`src/rtl/sevenseg_pkg.sv`:
```
// Shared types and constants for the multiplexed 7-segment scanner.
package sevenseg_pkg;
  typedef logic [6:0] seg_t;        // {g,f,e,d,c,b,a}, active-low
  typedef logic [1:0] digit_idx_t;

  localparam int   NUM_DIGITS = 3;
  localparam seg_t SEG_BLANK  = 7'b1111111;
  localparam seg_t SEG_DASH   = 7'b0111111;
endpackage

```
`src/rtl/sevenseg_scan_if.sv`:
```
// Digit inputs, freeze control and display bus of the scanner.
interface sevenseg_scan_if;
  import sevenseg_pkg::*;
  logic [3:0] y2, y1, y0;
  logic       freeze;
  seg_t       seg;
  logic [2:0] an;

  modport master (output y2, y1, y0, freeze, input seg, an);
  modport slave  (input y2, y1, y0, freeze, output seg, an);
endinterface

```
`src/rtl/bcd_to_seg.sv`:
```
// Combinational BCD to active-low 7-segment decoder; 10..15 show a dash.
module bcd_to_seg
  import sevenseg_pkg::*;
(
  input  logic [3:0] i_bcd,
  output seg_t       o_seg
);
  // Digit glyph lookup
  always_comb begin
    o_seg = SEG_DASH;
    case (i_bcd)
      4'd0: o_seg = 7'b1000000;
      4'd1: o_seg = 7'b1111001;
      4'd2: o_seg = 7'b0100100;
      4'd3: o_seg = 7'b0110000;
      4'd4: o_seg = 7'b0011001;
      4'd5: o_seg = 7'b0010010;
      4'd6: o_seg = 7'b0000010;
      4'd7: o_seg = 7'b1111000;
      4'd8: o_seg = 7'b0000000;
      4'd9: o_seg = 7'b0010000;
      default: o_seg = SEG_DASH;
    endcase
  end
endmodule

```
`src/rtl/sevenseg_scan.sv`:
```
// Three-digit time-multiplexed 7-segment scanner with per-frame snapshot
// and freeze (lap-hold). Optional leading-zero blanking via the
// SEG_BLANK_LEADING_EN macro.
module sevenseg_scan
  import sevenseg_pkg::*;
#(
  parameter int REFRESH_DIV = 4
) (
  input  logic            clk,
  input  logic            rst,
  sevenseg_scan_if.slave  bus
);
  localparam int                CW      = (REFRESH_DIV > 1) ? $clog2(REFRESH_DIV) : 1;
  localparam logic [CW-1:0]     DIV_MAX = CW'(REFRESH_DIV - 1);
  localparam digit_idx_t        IDX_MAX = digit_idx_t'(NUM_DIGITS - 1);

  logic [CW-1:0]                  r_div_cnt;
  digit_idx_t                     r_idx;
  logic [NUM_DIGITS-1:0][3:0]     r_snap;
  seg_t                           r_seg;
  logic [NUM_DIGITS-1:0]          r_an;

  logic [NUM_DIGITS-1:0][3:0]     w_live, w_src;
  digit_idx_t                     w_sel;
  logic                           w_idx_ok, w_frame, w_load, w_blank;
  logic [3:0]                     w_dig;
  seg_t                           w_dec, w_seg_nxt;
  logic [NUM_DIGITS-1:0]          w_an_nxt;

  assign w_live   = {bus.y2, bus.y1, bus.y0};
  assign w_idx_ok = (r_idx <= IDX_MAX);
  assign w_sel    = w_idx_ok ? r_idx : '0;
  assign w_frame  = (r_idx == '0) && (r_div_cnt == '0);
  assign w_load   = w_frame && !bus.freeze;
  // On a loading frame start the live digits bypass the snapshot so the new
  // frame shows fresh data without an extra cycle of delay.
  assign w_src    = w_load ? w_live : r_snap;
  assign w_dig    = w_src[w_sel];

  bcd_to_seg u_dec (.i_bcd(w_dig), .o_seg(w_dec));

`ifdef SEG_BLANK_LEADING_EN
  logic [NUM_DIGITS-1:0] w_zero;
  for (genvar g = 0; g < NUM_DIGITS; g++) begin : g_zero
    assign w_zero[g] = (w_src[g] == 4'd0);
  end
  assign w_blank = ((w_sel == digit_idx_t'(2)) && w_zero[2]) ||
                   ((w_sel == digit_idx_t'(1)) && w_zero[2] && w_zero[1]);
`else
  assign w_blank = 1'b0;
`endif

  // Next segment/anode pattern for the digit selected this cycle
  always_comb begin
    w_seg_nxt = w_dec;
    w_an_nxt  = ~(NUM_DIGITS'(1) << w_sel);
    if (!w_idx_ok) begin
      w_seg_nxt = SEG_BLANK;
      w_an_nxt  = '1;
    end else if (w_blank) begin
      w_seg_nxt = SEG_BLANK;
    end
  end

  // Refresh divider and digit index; an illegal index recovers to digit 0
  always_ff @(posedge clk) begin
    if (rst) begin
      r_div_cnt <= '0;
      r_idx     <= '0;
    end else if (!w_idx_ok) begin
      r_div_cnt <= '0;
      r_idx     <= '0;
    end else if (r_div_cnt == DIV_MAX) begin
      r_div_cnt <= '0;
      r_idx     <= (r_idx == IDX_MAX) ? '0 : r_idx + digit_idx_t'(1);
    end else begin
      r_div_cnt <= r_div_cnt + CW'(1);
    end
  end

  // Frame snapshot, loaded only at frame start when not frozen
  always_ff @(posedge clk) begin
    if (rst)         r_snap <= '0;
    else if (w_load) r_snap <= w_live;
  end

  // Registered display outputs, blank while in reset
  always_ff @(posedge clk) begin
    if (rst) begin
      r_seg <= SEG_BLANK;
      r_an  <= '1;
    end else begin
      r_seg <= w_seg_nxt;
      r_an  <= w_an_nxt;
    end
  end

  assign bus.seg = r_seg;
  assign bus.an  = r_an;
endmodule
```
`src/flat_wrapper.sv`:
```
// flat-port wrapper written by rule: the top's interface ports become plain ports
module sevenseg_scan_flat import sevenseg_pkg::*;
#(
  parameter int REFRESH_DIV = 4
)
  (clk, rst, bus_y2, bus_y1, bus_y0, bus_freeze, bus_seg, bus_an);
  sevenseg_scan_if bus_i ();
  input  logic clk;
  input  logic rst;
  input wire logic [$bits(bus_i.y2)-1:0] bus_y2;
  input wire logic [$bits(bus_i.y1)-1:0] bus_y1;
  input wire logic [$bits(bus_i.y0)-1:0] bus_y0;
  input wire logic [$bits(bus_i.freeze)-1:0] bus_freeze;
  output wire logic [$bits(bus_i.seg)-1:0] bus_seg;
  output wire logic [$bits(bus_i.an)-1:0] bus_an;
  assign bus_i.y2 = bus_y2;
  assign bus_i.y1 = bus_y1;
  assign bus_i.y0 = bus_y0;
  assign bus_i.freeze = bus_freeze;
  assign bus_seg = bus_i.seg;
  assign bus_an = bus_i.an;
  sevenseg_scan #(.REFRESH_DIV(REFRESH_DIV)) u_core (.clk(clk), .rst(rst), .bus(bus_i));
endmodule
```
`config.mk`:
```
export PLATFORM = asap7
export DESIGN_NAME = sevenseg_scan_flat
export DESIGN_NICKNAME = d
export VERILOG_FILES = /design/src/rtl/sevenseg_pkg.sv /design/src/rtl/sevenseg_scan_if.sv /design/src/rtl/bcd_to_seg.sv /design/src/rtl/sevenseg_scan.sv /design/src/flat_wrapper.sv
export SDC_FILE = /design/constraint.sdc
export NUM_CORES = 1
export LEC_CHECK = 0
export BUFFER_PORTS_ARGS = -buffer_cell BUFx3_ASAP7_75t_R
export CAP_MARGIN = 20
export CORE_MARGIN = 2.5
export CORE_UTILIZATION = 50
export CORNER = WC
export DETAILED_ROUTE_END_ITERATION = 10
export GPL_TIMING_DRIVEN = 0
export PLACE_DENSITY = 0.74
export SYNTH_ARGS = -nofsm -noshare
export SYNTH_HDL_FRONTEND = slang
export SYNTH_SLANG_ARGS = --single-unit
export TNS_END_PERCENT = 20
```
`constraint.sdc`:
```
# times in ps, capacitances in fF
create_clock -name clk -period 840 [get_ports clk]
set_clock_uncertainty 15 [all_clocks]
set_input_delay 84 -clock clk [delete_from_list [all_inputs] [get_ports clk]]
set_output_delay 84 -clock clk [all_outputs]
set_load 1 [all_outputs]
```
`asap7_excerpts/config.mk`:
```
# Excerpt of asap7/config.mk
# A value set with ?= is a default, which the design's own settings replace.
export DONT_USE_CELLS          = *x1p*_ASAP7* *xp*_ASAP7*
export DONT_USE_CELLS          += SDF* ICG*
export IO_PLACER_H             ?= M4
export IO_PLACER_V             ?= M5
export MIN_ROUTING_LAYER       ?= M2
export MIN_CLK_ROUTING_LAYER   ?= M4
export MAX_ROUTING_LAYER       ?= M7
```
`asap7_excerpts/tech.lef`:
```
# Excerpt of asap7/lef/asap7_tech_1x_201209.lef
LAYER M2
  TYPE ROUTING ;
  DIRECTION HORIZONTAL ;
  WIDTH 0.018 ;
  PITCH 0.045 0.036 ;
END M2
LAYER M3
  TYPE ROUTING ;
  DIRECTION VERTICAL ;
  PITCH 0.036 ;
  WIDTH 0.018 ;
END M3
LAYER M4
  TYPE ROUTING ;
  DIRECTION HORIZONTAL ;
  PITCH 0.048 ;
  WIDTH 0.024 ;
END M4
LAYER M5
  TYPE ROUTING ;
  DIRECTION VERTICAL ;
  PITCH 0.048 ;
  WIDTH 0.024 ;
END M5
LAYER M6
  TYPE ROUTING ;
  DIRECTION HORIZONTAL ;
  PITCH 0.064 ;
  WIDTH 0.032 ;
END M6
LAYER M7
  TYPE ROUTING ;
  DIRECTION VERTICAL ;
  PITCH 0.064 ;
  WIDTH 0.032 ;
  TYPE ROUTING ;
  DIRECTION VERTICAL ;
END M7
# Excerpt of asap7/lef/asap7sc7p5t_28_R_1x_220121a.lef
SITE asap7sc7p5t
  CLASS CORE ;
  SIZE 0.054 BY 0.270 ;
END asap7sc7p5t
```
`asap7_excerpts/setRC.tcl`:
```
# Excerpt of asap7/setRC.tcl
# kohm/um and fF/um, for estimates until the routed wires are extracted.
set_layer_rc -layer M2 -resistance 4.62311E-02 -capacitance 1.84542E-01
set_layer_rc -layer M3 -resistance 3.63251E-02 -capacitance 1.53955E-01
set_layer_rc -layer M4 -resistance 2.03083E-02 -capacitance 1.89434E-01
set_layer_rc -layer M5 -resistance 1.93005E-02 -capacitance 1.71593E-01
set_layer_rc -layer M6 -resistance 1.18619E-02 -capacitance 1.76146E-01
set_layer_rc -layer M7 -resistance 1.25311E-02 -capacitance 1.47030E-01
set_wire_rc -signal -resistance 3.23151E-02 -capacitance 1.73323E-01
set_wire_rc -clock -resistance 5.13971E-02 -capacitance 1.44549E-01
```
`asap7_excerpts/cells.lib`:
```
/* An excerpt, not the whole library; the values are those that the flow read. It holds, for a
   selection of cell families, the type with the most total area after synthesis of run 1. Some
   cells of the worst setup path after layout of run 1 are included. Some of that path's arcs have
   their delay table, in full. Further tables are examples, with their first few index points only.
   Units and nominal conditions, the same in each file, are given once. Everything else is left out.
   */
/* asap7/lib/NLDM/asap7sc7p5t_AO_RVT_SS_nldm_211120.lib.gz */
library (asap7sc7p5t_AO_RVT_SS_nldm_211120) {
  delay_model : table_lookup;
  capacitive_load_unit (1,ff);
  leakage_power_unit : "1pW";
  time_unit : "1ps";
  voltage_unit : "1V";
  input_threshold_pct_fall : 50;
  input_threshold_pct_rise : 50;
  nom_temperature : 100;
  nom_voltage : 0.63;
  output_threshold_pct_fall : 50;
  output_threshold_pct_rise : 50;
  slew_lower_threshold_pct_fall : 10;
  slew_lower_threshold_pct_rise : 10;
  slew_upper_threshold_pct_fall : 90;
  slew_upper_threshold_pct_rise : 90;
  operating_conditions (PVT_0P63V_100C) {
    process : 1;
    temperature : 100;
    voltage : 0.63;
  }
  lu_table_template (delay_template_7x7_x1) {
    variable_1 : input_net_transition;
    variable_2 : total_output_net_capacitance;
  }
  power_lut_template (power_template_7x7_x1) {
    variable_1 : input_transition_time;
    variable_2 : total_output_net_capacitance;
  }
  cell (AO21x1_ASAP7_75t_R) {
    area : 0.08748;
    leakage_power () {
      value : 1595.57;
    }
    pin (Y) {
      direction : output;
      function : "(A1 * A2) + (B)";
      internal_power () {
        related_pin : "B";
        when : "(!A1 * !A2)";
        rise_power (power_template_7x7_x1) {
          index_1 ("5, 10");
          index_2 ("0.72, 1.44");
          values ( \
            "0.0825674, 0.085276", \
            "0.0801757, 0.0829891" \
          );
        }
      }
    }
    pin (A1) {
      direction : input;
      capacitance : 0.514506;
      rise_capacitance : 0.514506;
      fall_capacitance : 0.50706;
    }
    pin (A2) {
      direction : input;
      capacitance : 0.528252;
      rise_capacitance : 0.528014;
      fall_capacitance : 0.528252;
    }
    pin (B) {
      direction : input;
      capacitance : 0.529141;
      rise_capacitance : 0.525341;
      fall_capacitance : 0.529141;
    }
  }
  cell (AO21x2_ASAP7_75t_R) {
    area : 0.10206;
    pin (Y) {
      direction : output;
      function : "(A1 * A2) + (B)";
      timing () {
        related_pin : "A2";
        timing_sense : positive_unate;
        timing_type : combinational;
        cell_rise (delay_template_7x7_x1) {
          index_1 ("5, 10, 20, 40, 80, 160, 320");
          index_2 ("1.44, 2.88, 5.76, 11.52, 23.04, 46.08, 92.16");
          values ( \
            "29.2561, 35.0156, 45.091, 63.985, 101.076, 174.937, 322.461", \
            "30.8623, 36.6639, 46.7387, 65.6354, 102.738, 176.552, 324.034", \
            "34.1196, 39.844, 49.9204, 68.8349, 105.937, 179.806, 327.33", \
            "40.4318, 46.1308, 56.1774, 75.0412, 112.165, 186.048, 333.577", \
            "50.1129, 56.0026, 66.2054, 85.094, 122.195, 196.065, 343.613", \
            "63.6053, 69.4848, 80.0407, 98.9546, 136.114, 209.82, 357.257", \
            "81.7048, 88.4968, 99.2418, 118.255, 155.463, 229.616, 377.345" \
          );
        }
      }
    }
    pin (A1) {
      direction : input;
      capacitance : 0.514953;
      rise_capacitance : 0.514953;
      fall_capacitance : 0.508024;
    }
    pin (A2) {
      direction : input;
      capacitance : 0.529686;
      rise_capacitance : 0.529686;
      fall_capacitance : 0.529582;
    }
    pin (B) {
      direction : input;
      capacitance : 0.530288;
      rise_capacitance : 0.526534;
      fall_capacitance : 0.530288;
    }
  }
}
/* asap7/lib/NLDM/asap7sc7p5t_INVBUF_RVT_SS_nldm_220122.lib.gz */
library (asap7sc7p5t_INVBUF_RVT_SS_nldm_211120) {
  cell (INVx1_ASAP7_75t_R) {
    area : 0.04374;
    leakage_power () {
      value : 707.158;
    }
    pin (Y) {
      direction : output;
      function : "!A";
    }
    pin (A) {
      direction : input;
      capacitance : 0.578766;
      rise_capacitance : 0.578766;
      fall_capacitance : 0.578112;
    }
  }
}
/* asap7/lib/NLDM/asap7sc7p5t_SEQ_RVT_SS_nldm_220123.lib */
library (asap7sc7p5t_SEQ_RVT_SS_nldm_220123) {
  power_lut_template (passive_power_template_7x1) {
    variable_1 : input_transition_time;
  }
  cell (DFFHQNx1_ASAP7_75t_R) {
    area : 0.2916;
    leakage_power () {
      value : 3148.24;
    }
    pin (QN) {
      direction : output;
      function : "IQN";
    }
    pin (CLK) {
      direction : input;
      capacitance : 0.446638;
      rise_capacitance : 0.446567;
      fall_capacitance : 0.446638;
      internal_power () {
        when : "(!D * !QN)";
        fall_power (passive_power_template_7x1) {
          index_1 ("5, 10, 20");
          values ( \
            "0.451302, 0.449199, 0.445102" \
          );
        }
      }
    }
    pin (D) {
      direction : input;
      capacitance : 0.524726;
      rise_capacitance : 0.524726;
      fall_capacitance : 0.518657;
    }
    ff (IQN,IQNN) {
      clocked_on : "CLK";
      next_state : "!D";
    }
  }
}
/* asap7/lib/NLDM/asap7sc7p5t_SIMPLE_RVT_SS_nldm_211120.lib.gz */
library (asap7sc7p5t_SIMPLE_RVT_SS_nldm_211120) {
  lu_table_template (delay_template_7x7_x1) {
    variable_1 : input_net_transition;
    variable_2 : total_output_net_capacitance;
  }
  cell (NAND2x1_ASAP7_75t_R) {
    area : 0.08748;
    leakage_power () {
      value : 1019.9;
    }
    pin (Y) {
      direction : output;
      function : "(!A) + (!B)";
      timing () {
        related_pin : "A";
        timing_sense : negative_unate;
        timing_type : combinational;
        cell_rise (delay_template_7x7_x1) {
          index_1 ("5, 10, 20, 40, 80, 160, 320");
          index_2 ("0.72, 1.44, 2.88, 5.76, 11.52, 23.04, 46.08");
          values ( \
            "15.0962, 19.883, 29.2549, 47.7918, 84.6969, 158.391, 305.688", \
            "16.7544, 21.5823, 30.9931, 49.4975, 86.3887, 160.096, 307.408", \
            "20.3222, 25.1208, 34.5319, 53.1347, 90.0094, 163.691, 310.89", \
            "27.0473, 32.5429, 42.1174, 60.3528, 97.3364, 171.251, 318.23", \
            "36.5192, 44.0199, 56.3233, 75.6876, 112.783, 186.234, 333.076", \
            "49.6106, 59.9014, 76.6312, 102.907, 143.096, 216.843, 363.528", \
            "67.8863, 81.7722, 104.887, 140.586, 195.538, 278.349, 425.004" \
          );
        }
      }
    }
    pin (A) {
      direction : input;
      capacitance : 0.924899;
      rise_capacitance : 0.924899;
      fall_capacitance : 0.89242;
    }
    pin (B) {
      direction : input;
      capacitance : 0.924444;
      rise_capacitance : 0.924352;
      fall_capacitance : 0.924444;
    }
  }
}
```
**Yosys cells after proc, flatten, opt, wreduce, memory -nomap -nowiden**

Memories as Yosys holds them, arrays and structs flattened. A register that Yosys moved wholly into a read port is not among the register bits.
Cells that the tools add are included.

- Bits in registers: 19
- ROM bits: 112
- Bits of input ports: 15
- Word-level logic and storage cells: 28
- Memories kept: 1

Memory list:

| name | words | width | rd ports | clocked after Yosys merged registers in | write ports | line | RTL |
|---|---|---|---|---|---|---|---|
| (no name shown) | 16 | 7 | 1 | 1 | 0 | bcd_to_seg.sv:11 | `case (i_bcd)` |

- $add $sub $neg: 2
- Magnitude comparators: 2
- Eq/ne operators: 2
- Shift-type cells: 1
- Muxes and demuxes: 5
- Bitwise operators: 2
- Reductions and logical operators: 7

Operators by type and width:

| cell | number |
|---|---|
| $mux 12 | 1 |
| $bmux 4 s2 | 1 |
| $add 2x1->2 const B | 2 |
| $eq 2x2->1 const B | 2 |
| $logic_not 2->1 | 2 |
| $mux 2 | 2 |
| $mux 4 | 1 |
| $lt 2x3->1 const B | 1 |
| $not 3->3 | 1 |
| $reduce_or 3->1 | 1 |
| $shl 1x2->3 const A | 1 |
| $le 2x2->1 const B | 1 |
| $logic_and 1x1->1 | 2 |
| $reduce_or 2->1 | 1 |
| $logic_not 1->1 | 1 |
| $not 1->1 | 1 |

**Depth between registers and ports, before layout**

Gate-level depths: netlist of run 1.

- Depth after elaboration: 6
- Gate-level depth with buffers: 8
- Mapped depth without buffers: 7

**Cells and area by module**

A second synthesis of run 1 with hierarchy kept.

- Cells, all modules: 150
- Area total of the unflattened synthesis: 19.289 um^2

Modules (own cells, without submodules):

| module | instances | cells each | area an instance (um^2) | sequential area each (um^2) |
|---|---|---|---|---|
| sevenseg_scan | 1 | 126 | 16.475 | 7.582 |
| bcd_to_seg | 1 | 24 | 2.814 | 0.000 |

**Worst setup path after synthesis of run 1**

OpenSTA, ideal clock, no wires.

- Path type: reg-to-reg
- From: register u_core.r_div_cnt[0]
- To: register u_core.r_seg[3], in the netlist u_core.bus.seg[3]
- Library setup time: 28.1 ps
- Data arrival time: 404.6 ps
- Slack: 392.3 ps
- Stages on the path, launching flop included: 8
- Path buffers: 0
- Cell sequence: DFFHQNx1 -> AND4x2 -> NAND2x2 -> OA21x2 -> OAI21x1 -> XNOR2x1 -> AO21x1 -> AO21x2

- Word-level cells in the longest chain between the ends: 6

RTL lines:

| item | line | RTL |
|---|---|---|
| start, declared | sevenseg_scan.sv:17 | `logic [CW-1:0] r_div_cnt;` |
| start signal, assigned | sevenseg_scan.sv:77 | `r_div_cnt <= r_div_cnt + CW'(1);` |
| $logic_not 2->1 | sevenseg_scan.sv:33 | `assign w_frame = (r_idx == '0) && (r_div_cnt == '0);` |
| $logic_and 1x1->1 | sevenseg_scan.sv:33 |  |
| $logic_and 1x1->1 | sevenseg_scan.sv:34 | `assign w_load = w_frame && !bus.freeze;` |
| $mux 12 | sevenseg_scan.sv:37 | `assign w_src = w_load ? w_live : r_snap;` |
| $bmux 4 s2 | sevenseg_scan.sv:38 | `assign w_dig = w_src[w_sel];` |
| $mux 4 (implied by the code) | sevenseg_scan.sv:38 |  |
| end, declared | sevenseg_scan.sv:20 | `seg_t r_seg;` |

No other way between the ends. The select of a mux whose other input is x is not followed.
A chain may end at the register's enable or synchronous reset.

**Worst setup path in the final report of run 1**

- From: register u_core.r_div_cnt[0]
- To: register u_core.r_seg[0], in the netlist u_core.bus.seg[0]

The elaborated chain is that of the path after synthesis.

**The excerpt's cells in the synthesized netlist of run 1**

Cells by type:

| cell type | number | area (um^2) |
|---|---|---|
| DFFHQNx1 | 26 | 7.582 |
| AO21x1 | 17 | 1.487 |
| NAND2x1 | 14 | 1.225 |
| INVx1 | 19 | 0.831 |
| AO21x2 | 4 | 0.408 |
| types not in the excerpt (22) | 72 | 7.305 |
| total | 152 | 18.837 |

**Slew, load and delay along the final worst setup path of run 1**

Extracted parasitics: loads include the wires, and delays are computed at the effective capacitance, not at the whole load.

- Path type: reg-to-reg
- Clock arrival at the launching flip-flop: 73.3 ps

Arc by arc:

| cell type | timing arc | edge in and out | wire delay to the input (ps) | input slew (ps) | fanout | load capacitance (fF) | cell delay (ps) |
|---|---|---|---|---|---|---|---|
| DFFHQNx1 | CLK->QN | rise->rise | 0.0 | 65.6 | 6 | 4.95 | 122.8 |
| AND4x2 | A->Y | rise->rise | 0.6 | 89.5 | 5 | 5.34 | 88.2 |
| AND2x4 | B->Y | rise->rise | 0.2 | 55.6 | 6 | 4.83 | 44.9 |
| AO21x2 | A2->Y | rise->rise | 0.4 | 27.2 | 3 | 2.37 | 39.9 |
| AOI221x1 | B1->Y | rise->fall | 0.4 | 25.3 | 3 | 2.30 | 39.1 |
| NAND2x1 | A->Y | fall->rise | 0.3 | 63.8 | 4 | 3.01 | 51.3 |
| AO21x1 | B->Y | rise->rise | 0.3 | 62.0 | 2 | 1.10 | 37.7 |
| AO21x2 | A2->Y | rise->rise | 0.1 | 24.6 | 1 | 0.63 | 32.3 |

- Data arrival time: 531.9 ps
- Data required time: 880.3 ps
- Slack: 348.4 ps

==> qor.yml, run 1 <==
yosys:
  yosysSeqAreaShare_pct: 40.2
  yosys.area.top_type_share_pct: 40.2
  synth_flop_cell: "DFFHQNx1"
  synth_area_sq_um: 18.8
  synth_xor_area_share_pct: 2.63
  synth_comb_area_leader: "compound AO/OA/AOI/OAI gates"
  synth.distinct_cells: 27
  synth_area_leaders: "DFFHQNx1, AO21x1, NAND2x1"
  avgSynthCellArea_sq_um: 0.124
  ys_async_sr_fraction_pct: 0
  synth-adder-area-share_pct: 0
  syn_nets: 167
  yosys.area_share.simple_pct: 22.3
  ys_ff_latch: 26
  yosysTopAreaCell: "DFFHQNx1"
  yosys_warnings: 1
  synthCells: 152
  synth_compound_area_share_pct: 25.3
sta:
  finalHoldViolations: 0
  slew_viol_final: 0
  tightest_slew_ps: 103
  fin_crit_sh_pct: 58.5
  setup_viol: 0
  max_freq_ghz: 2.03
  min_period_ps: 492
  timing.slew.headroom_pct: 67.8
  tns_ps: 0
  rsz0062_at_grt: "no"
clock_network:
  cts-root-buf: "BUFx2"
  cts_tree: "done"
  cts_made_buffers: 3
  htree_num_levels: 1
  path_clk_slew_ps: 66
  cts_setup_buffers: 0
  clockBufferDepth: 2
  cts_sinks: 26
  ctsResizeCount: 0
  cts_hold_buf: 0
  insertion_delay_ps: 74
power:
  switchingPower_w: 0.0000190
  power_frac_seq_pct: 52.3
  internal_power_w: 0.0000468
  p_leak_nw: 265
  peakVddDrop_v: 0.000858
  swShare_pct: 28.7
  clkPwrFrac_pct: 16.7
  p_comb_share_pct: 31.0
  power.density_nw_per_um2: 2960
die:
  coreArea_sq_um: 34.3
  start_util_pct: 54.9
  ios: 25
  die_x_um: 11.1
  placementRows: 21
  fp.dieH_um: 11.1
  die_area_sq_um: 124
run_status:
  status: "finished clean"
global_route:
  grt_pass1_wl_um: 548
  gr-total-overflow: 0
  grt_pass1_vias: 1285
  grt_start_max_net_pins: 14
  grt_usage_pct: 3.35
layout:
  final_cell_area_sq_um: 22.3
  drive_above_1_share_pct: 39.9
  area_growth_pct: 18.3
  insertedDiodeCount: 0
  nets: 195
critical_path:
  worstPathArrival_ps: 532
  start_kind: "flip-flop"
  crit_type: "reg2reg"
  crit_required_ps: 880
  path_max_fanout: 6
  endpoint_kind: "flip-flop"
min_path:
  hold_class: "in2reg"
drt:
  wl_m4_um: 27
  drt_iter0_markers: 19
  drcViolationCount: 0
  vias_per_cell: 6.03
  firstDrtPassIters: 4
  drt-m2-wl_um: 135
  num_vias: 1327
  drtAntennaViolNets: 0
  routed_wl_um: 335
  route.m3.wl_um: 154
  wl_per_cell_um: 1.52
placed_design:
  place_hpwl_um: 276
  gp_congestion: 0.490
  place_area_sq_um: 22.1
  numPortBuffers: 23
job:
  timing.max_cap.violations: 0
==> cells by family after synthesis <==
| kind of cell | Yosys count |
|---|---|
| flops | 26 |
| buf+inv | 32 |
| simple gates | 46 |
| xor+xnor | 3 |
| compound gates | 45 |
==> synth_stat cells, types with 2 or more instances <==
master and number:
OAI21x1 4, OA21x2 8, OA211x2 6, OR3x1 8, AOI21x1 2, AND3x1 3
DFFHQNx1 26, AND2x2 7, XNOR2x2 2, NAND2x1 14, AO21x1 17, NOR2x1 9
INVx1 19, BUFx2 10, BUFx3 2, AO21x2 4
==> cell type report <==
type	count	area, sq um
Buffer	12	0.904
Clock buffer	3	0.219
Fill cell	199	12.0
Inverter	20	0.889
Multi-Input combinational cell	94	9.46
Sequential cell	26	7.58
Tap cell	42	1.22
Timing Repair Buffer	23	2.01
==> worst paths after layout <==
path,depth (start not counted),endpoint,slack (ps),from
worst min-delay path,2,u_core.r_snap[8]$_SDFF_PP0_,21,rst
worst min register to register,2,u_core.r_snap[8]$_SDFF_PP0_,89,u_core.r_snap[8]$_SDFF_PP0_
worst max register to register,7,u_core.bus.seg[0]$_SDFF_PP1_,348,u_core.r_div_cnt[0]$_SDFF_PP0_
worst max-delay path,7,u_core.bus.seg[0]$_SDFF_PP1_,348,u_core.r_div_cnt[0]$_SDFF_PP0_
==> stage by stage <==
stage                     utilization (%)  total power, W  hold slack [ps]  setup WS, ps  cells
final                                65.0       0.0000660             21.2           348    220
after global placement               64.4       0.0000561             90.6           368    217
after detailed placement             64.4       0.0000564             91.1           362    217
after floorplan                         -       0.0000514             82.7           392    152
after CTS                            65.0       0.0000667             19.8           349    220
after global routing                 65.0       0.0000686             16.1           331    220
==> sequential cells by signal, indices dropped and copies added (netlist names) <==
signal and count:
u_core.bus.an 3, u_core.r_idx 2, u_core.bus.seg 7, u_core.r_snap 12, u_core.r_div_cnt 2
==> routing by layer <==
layer | GRT usage, % | share of wire (%) | vias to the layer above
M7 | 0 | 0 | -
M1 | - | - | 549
M6 | 0 | 0 | 0
M5 | 1.46 | 5.4 | 0
M3 | 6.50 | 46 | 57
M4 | 1.82 | 8.1 | 15
M2 | 6.58 | 40 | 706
==> critical path, cell delays in order, from the launching register on <==
cell,delay (ps)
DFFHQNx1,123
AND4x2,88
AND2x4,45
AO21x2,40
AOI221x1,39
NAND2x1,51
AO21x1,38
AO21x2,32
==> layout by cell type (no fill, tap or decap), types with 7 or more instances in the layout <==
master / count
OA21x2: 8
BUFx2: 13
AO21x1: 17
OR3x1: 8
INVx1: 19
NAND2x1: 14
NOR2x1: 9
AND2x2: 7
DFFHQNx1: 26
BUFx3: 25
==> power by group through the flow <==
stage,Combinational [W],Sequential [W],Clock (W)
after floorplan,0.0000160,0.0000355,0
after global placement,0.0000204,0.0000357,0
after detailed placement,0.0000207,0.0000357,0
after CTS,0.0000207,0.0000346,0.0000114
after global routing,0.0000217,0.0000347,0.0000122
final,0.0000205,0.0000345,0.0000110
(Power assumes the default switching activity.)
==> inputs of run 2 (changes only) <==
--- a/config.mk
+++ b/config.mk
@@ -12,7 +12,7 @@
 export CORNER = WC
 export DETAILED_ROUTE_END_ITERATION = 10
 export GPL_TIMING_DRIVEN = 0
-export PLACE_DENSITY = 0.74
+export PLACE_DENSITY = 0.76
 export SYNTH_ARGS = -nofsm -noshare
 export SYNTH_HDL_FRONTEND = slang
 export SYNTH_SLANG_ARGS = --single-unit
==> constraint.sdc (replaced) <==
# times in ps, capacitances in fF
create_clock -name clk -period 420 [get_ports clk]
set_clock_uncertainty 15 [all_clocks]
set_input_delay 42 -clock clk [delete_from_list [all_inputs] [get_ports clk]]
set_output_delay 42 -clock clk [all_outputs]
set_load 1 [all_outputs]
==> qor.yml, run 2 (synthesis results as in run 1) <==
clock_network:
  cts_made_buffers: 3  # unchanged
  cts_sinks: 26  # unchanged
  insertion_delay_ps: 75  # about the same
  path_clk_slew_ps: 67  # +2 ps
  htree_num_levels: 1  # unchanged
  cts_tree: "done"
  clockBufferDepth: 2  # unchanged
  cts-root-buf: "BUFx2"
layout:
  largest-register: "u_core.r_snap"
  nets: 212  # +8.7%
  drive_above_1_share_pct: 46.4  # +6.5 points
  area_growth_pct: 26.8
  final_cell_area_sq_um: 23.9  # +7.1%
  final_cell_mix: "BUFx2, BUFx3, DFFHQNx1"
  insertedDiodeCount: 0  # unchanged
  fillers: 186  # -6.5%
  largest_reg_flops: 12  # unchanged
  mostFrequentLayoutCell: "BUFx2"
global_route:
  grt_usage_pct: 3.69  # +0.34 points
  grt_start_max_net_pins: 15  # +1
  grt_pass1_vias: 1294  # +0.70%
  gr-total-overflow: 0  # unchanged
  grt_pass1_wl_um: 599  # +9.3%
power:
  power.density_nw_per_um2: 5900  # +99%
  power_w: 0.000141  # +110%
  swShare_pct: 28.5  # -0.28 points
  p_comb_share_pct: 32.9  # +1.9 points
  p_leak_nw: 292  # +10%
  power_frac_seq_pct: 48.6  # -3.7 points
  clkPwrFrac_pct: 18.6  # +1.9 points
  switchingPower_w: 0.0000401  # +110%
  peakVddDrop_v: 0.00203  # +140%
  internal_power_w: 0.000101  # +110%
die:
  die_area_sq_um: 124  # unchanged
  fp.dieH_um: 11.1  # unchanged
  placementRows: 21  # unchanged
  die_x_um: 11.1  # unchanged
  ios: 25  # unchanged
  coreArea_sq_um: 34.3  # unchanged
  start_util_pct: 54.9  # unchanged
drt:
  firstDrtPassIters: 2  # -2
  drcViolationCount: 0  # unchanged
  drtAntennaViolNets: 0  # unchanged
  drt_iter0_markers: 25  # +6
  routed_wl_um: 362  # +8.1%
  num_vias: 1390  # +4.7%
  wl_per_cell_um: 1.52  # -0.11%
  vias_per_cell: 5.84  # -3.2%
sta:
  fin_crit_sh_pct: 105  # +47 points
  timing.slew.headroom_pct: 70.1  # +2.3 points
  tns_ps: -82.0  # -82.0 ps
  setup_viol: 5  # +5
  finalHoldViolations: 0  # unchanged
  slew_viol_final: 0  # unchanged
  max_freq_ghz: 2.26  # +11%
  tightest_slew_ps: 95.7  # -7.39 ps
  min_period_ps: 442  # -49.8 ps
  rsz0062_at_grt: "yes"
  fin_ws_ps: -21.8  # -370 ps
min_path:
  hold_class: "in2reg"
critical_path:
  path_max_fanout: 7  # +1
  endpoint_kind: "flip-flop"
  cpMaxStageDelayCell: "DFFHQNx1"
  crit_type: "reg2reg"
  crit_required_ps: 462  # -419 ps
  path_cells: "AND4x2 -> NAND2x2 -> OA21x2 -> OAI21x1 -> AND3x1 -> AO21x1 -> AO21x2"
  path_buf_inv: 0  # unchanged
  slowest_delay_ps: 100  # -23 ps
  crit_family: "simple AND/OR/NAND/NOR gates"
  start_kind: "flip-flop"
  worstPathArrival_ps: 483  # -49 ps
placed_design:
  place_area_sq_um: 22.1  # unchanged
  numPortBuffers: 23  # unchanged
  place_hpwl_um: 283  # +2.3%
  gp_congestion: 0.470  # -4.0%
job:
  timing.max_cap.violations: 0  # unchanged
run_status:
  status: "finished with violations"
  violations: "setup timing"
-- run 2: metal layers --
layer  routed length (um)  global-route usage [%]  part of all wire, %
M7                      0                       0                    0
M6                      0                       0                    0
M3                    168                    7.11                   46
M2                    133                    7.35                   37
M5                     18                    1.46                  5.0
M4                     42                    2.11                   12
-- run 2: worst paths after layout --
| kind | start | to | slack (ps) | cells after the start |
|---|---|---|---|---|
| worst max-delay path | u_core.r_div_cnt[1]$_SDFF_PP0_ | u_core.bus.seg[6]$_SDFF_PP1_ | -22 | 7 |
| worst min-delay path | bus_y0[2] | u_core.r_snap[2]$_SDFF_PP0_ | 9 | 3 |
| worst max register to register | u_core.r_div_cnt[1]$_SDFF_PP0_ | u_core.bus.seg[6]$_SDFF_PP1_ | -22 | 7 |
| worst min register to register | u_core.r_snap[8]$_SDFF_PP0_ | u_core.r_snap[8]$_SDFF_PP0_ | 90 | 2 |
-- run 2: cell type report --
cell class | instances | area, sq um | area share [%]
clock buffers | 4 | 0.335 | 1.40
multi-input cells | 94 | 9.54 | 39.9
inverters | 20 | 0.889 | 3.72
repair buffers | 40 | 3.32 | 13.9
well taps | 42 | 1.22 | 5.13
plain buffers | 12 | 0.991 | 4.15
flip-flops and latches | 26 | 7.58 | 31.7
-- run 2: power by group through the flow --
| stage | combinational, W | sequential [W] | clock [W] |
|---|---|---|---|
| 6_report | 0.0000463 | 0.0000684 | 0.0000261 |
| 3_5_place_dp | 0.0000413 | 0.0000713 | 0 |
| 2_1_floorplan | 0.0000318 | 0.0000708 | 0 |
| 5_1_grt | 0.0000488 | 0.0000688 | 0.0000282 |
| 4_1_cts | 0.0000459 | 0.0000685 | 0.0000263 |
| 3_3_place_gp | 0.0000406 | 0.0000713 | 0 |
-- run 2: what timing repair did --
item                                    CTS  global route
hold buffers                              5             1
setup buffers                            10             1
cloned                                    0             0
endpoints found under the setup margin   11            11
gates resized for setup                   0             5
hold endpoints to repair                  7             2
pin swaps                                 9             3
-- run 2: worst reg2reg max path, stage delays in order (launching register included) --
cell      delay (ps)
DFFHQNx1         100
AND4x2            78
NAND2x2           31
OA21x2            46
OAI21x1           51
AND3x1            49
AO21x1            24
AO21x2            30
-- run 2: stage by stage --
stage / instances / util (%) / setup WS [ps] / hold WS, ps
floorplan: 152 / - / -24.6 / 60.1
global placement: 217 / 64.4 / -49.4 / 72.1
detailed placement: 217 / 64.4 / -57.1 / 73.7
CTS: 236 / 68.8 / -20.0 / 1.41
global route: 238 / 69.6 / -35.5 / 3.93
finish: 238 / 69.6 / -21.8 / 9.36
==> inputs of run 3 (changes only) <==
--- a/config.mk
+++ b/config.mk
@@ -10,6 +10,7 @@
 export CORE_MARGIN = 2.5
 export CORE_UTILIZATION = 50
 export CORNER = WC
+export CTS_BUF_LIST = BUFx4_ASAP7_75t_R
 export DETAILED_ROUTE_END_ITERATION = 10
 export GPL_TIMING_DRIVEN = 0
 export PLACE_DENSITY = 0.76
==> qor.yml, run 3 (synthesis results as in run 1) <==
clock_network:
  cts_tree: "done"
  htree_num_levels: 1  # unchanged
  cts-root-buf: "BUFx4"
  path_clk_slew_ps: 41  # -26 ps
  cts_made_buffers: 3  # unchanged
  insertion_delay_ps: 78  # +3 ps
  cts_sinks: 26  # unchanged
  clockBufferDepth: 2  # unchanged
global_route:
  grt_pass1_vias: 1334  # +3.1%
  grt_start_max_net_pins: 15  # unchanged
  gr-total-overflow: 0  # unchanged
  grt_pass1_wl_um: 602  # +0.50%
  grt_usage_pct: 3.71  # +0.022 points
drt:
  vias_per_cell: 5.79  # -0.92%
  wl_m4_um: 42  # unchanged
  drcViolationCount: 0  # unchanged
  drt_iter0_markers: 27  # +8.0%
  route.m3.wl_um: 171  # +1.8%
  wl_per_cell_um: 1.51  # -0.69%
  drtAntennaViolNets: 0  # unchanged
  drt-m2-wl_um: 130  # -2.3%
  routed_wl_um: 361  # -0.28%
  num_vias: 1383  # -0.50%
  firstDrtPassIters: 2  # unchanged
power:
  p_leak_nw: 295  # +0.87%
  peakVddDrop_v: 0.00213  # +5.1%
  power.density_nw_per_um2: 5970  # +1.3%
placed_design:
  gp_congestion: 0.470  # unchanged
  place_ws_ps: -57.1  # unchanged
  numPortBuffers: 23  # unchanged
  place_hpwl_um: 283  # unchanged
  place_area_sq_um: 22.1  # unchanged
layout:
  largest_reg_flops: 12  # unchanged
  mostFrequentLayoutCell: "BUFx3"
  area_growth_pct: 27.1
  nets: 213  # +0.47%
  drive_above_1_share_pct: 46.7  # +0.27 points
  insertedDiodeCount: 0  # unchanged
  final_cell_area_sq_um: 23.9  # +0.24%
  final_cell_mix: "BUFx3, DFFHQNx1, BUFx2"
  fillers: 197  # +5.9%
  post-route-util_pct: 69.8  # +0.17 points
  largest-register: "u_core.r_snap"
sta:
  fin_crit_sh_pct: 102  # -3.3 points
  setup_viol: 4  # -1
  fin_ws_ps: -7.92  # +13.9 ps
  holdWs_ps: 1.81  # -7.54 ps
  finalHoldViolations: 0  # unchanged
  min_period_ps: 428  # -13.9 ps
  rsz0062_at_grt: "yes"
  max_freq_ghz: 2.34  # +3.2%
  slew_viol_final: 0  # unchanged
  timing.slew.headroom_pct: 69.2  # -0.83 points
  tns_ps: -26.7  # +55.3 ps
  tightest_slew_ps: 98.4  # +2.66 ps
critical_path:
  crit_type: "reg2reg"
  start_kind: "flip-flop"
  slowest_delay_ps: 93  # -7 ps
  rr_endpoint: "u_core.bus.seg[6]$_SDFF_PP1_"
  endpoint_kind: "flip-flop"
  reg2reg_depth: 7  # unchanged
  path_cells: "AND4x2 -> NAND2x2 -> OA21x2 -> OAI21x1 -> AND3x1 -> AO21x1 -> AO21x2"
  r2r_slack_ps: -8  # +14 ps
  cpMaxStageDelayCell: "DFFHQNx1"
  worstPathArrival_ps: 473  # -11 ps
  path_max_fanout: 7  # unchanged
  r2r-start: "u_core.r_div_cnt[1]$_SDFF_PP0_"
  crit_required_ps: 465  # +3 ps
min_path:
  min_from: "bus_y2[3]"
  hold_class: "in2reg"
  holdPathEnd: "u_core.r_snap[11]$_SDFF_PP0_"
  hold_depth: 3  # unchanged
die:
  coreArea_sq_um: 34.3  # unchanged
  die_area_sq_um: 124  # unchanged
  placementRows: 21  # unchanged
  ios: 25  # unchanged
  start_util_pct: 54.9  # unchanged
  fp.dieH_um: 11.1  # unchanged
  die_x_um: 11.1  # unchanged
job:
  timing.max_cap.violations: 0  # unchanged
run_status:
  violations: "setup timing"
  status: "finished with violations"
run 3: cell count changes in the layout (fill, tap and decap cells not counted), sizes merged:
cell	delta
INV	+1
run 3: timing repair:
item                       in CTS  in global routing
hold endpoints to repair        4                  1
hold buffers                    2                  1
setup endpoints to repair       7                 11
pin swaps                       8                  6
gates cloned                    0                  0
setup buffers                  14                  1
resized for setup               4                  2
run 3: critical path: cells and delay by family, from the launching register on:
kind	cells	cell delay, ps
simple gates	3	154
compound gates	4	145
flops	1	93
run 3: worst max path at each step:
| stage | startpoint | end | slack, ps | cells after the start |
|---|---|---|---|---|
| 3_5_place_dp | u_core.r_div_cnt[1]$_SDFF_PP0_ | u_core.bus.seg[0]$_SDFF_PP1_ | -57 | 7 |
| 6_report | u_core.r_div_cnt[1]$_SDFF_PP0_ | u_core.bus.seg[6]$_SDFF_PP1_ | -8 | 7 |
| 3_3_place_gp | u_core.r_div_cnt[1]$_SDFF_PP0_ | u_core.bus.seg[3]$_SDFF_PP1_ | -49 | 7 |
| 5_1_grt | u_core.r_idx[0]$_SDFFE_PP0P_ | u_core.bus.seg[5]$_SDFF_PP1_ | -22 | 7 |
| 4_1_cts | u_core.r_idx[0]$_SDFFE_PP0P_ | u_core.bus.seg[3]$_SDFF_PP1_ | -6 | 7 |
| 2_1_floorplan | u_core.r_div_cnt[1]$_SDFF_PP0_ | u_core.bus.seg[3]$_SDFF_PP1_ | -25 | 7 |
run 3: area by class of cell:
class / instances / area [sq um] / share of cell area [%]
plain buffers: 12 / 0.977 / 4.08
clock buffers: 3 / 0.306 / 1.28
clock inverters: 1 / 0.0583 / 0.244
inverters: 20 / 0.889 / 3.71
multi-input cells: 94 / 9.54 / 39.8
flip-flops and latches: 26 / 7.58 / 31.7
well taps: 42 / 1.22 / 5.12
repair buffers: 41 / 3.37 / 14.1
run 3: through the flow:
stage          cells  power [W]
3_3_place_gp     217   0.000112
4_1_cts          237   0.000143
2_1_floorplan    152   0.000103
5_1_grt          239   0.000148
6_report         239   0.000143
3_5_place_dp     217   0.000113
run 3: layer usage:
metal | share of wire (%) | GRT usage (%)
M7 | 0 | 0
M6 | 0 | 0
M5 | 5.0 | 1.52
M4 | 12 | 2.27
M3 | 47 | 7.26
M2 | 36 | 7.09
run 3: power by group:
part,switching (W),internal [W],leakage (nW)
combinational,0.0000206,0.0000261,213
sequential,0.00000263,0.0000657,76.1
clock,0.0000171,0.0000107,5.66
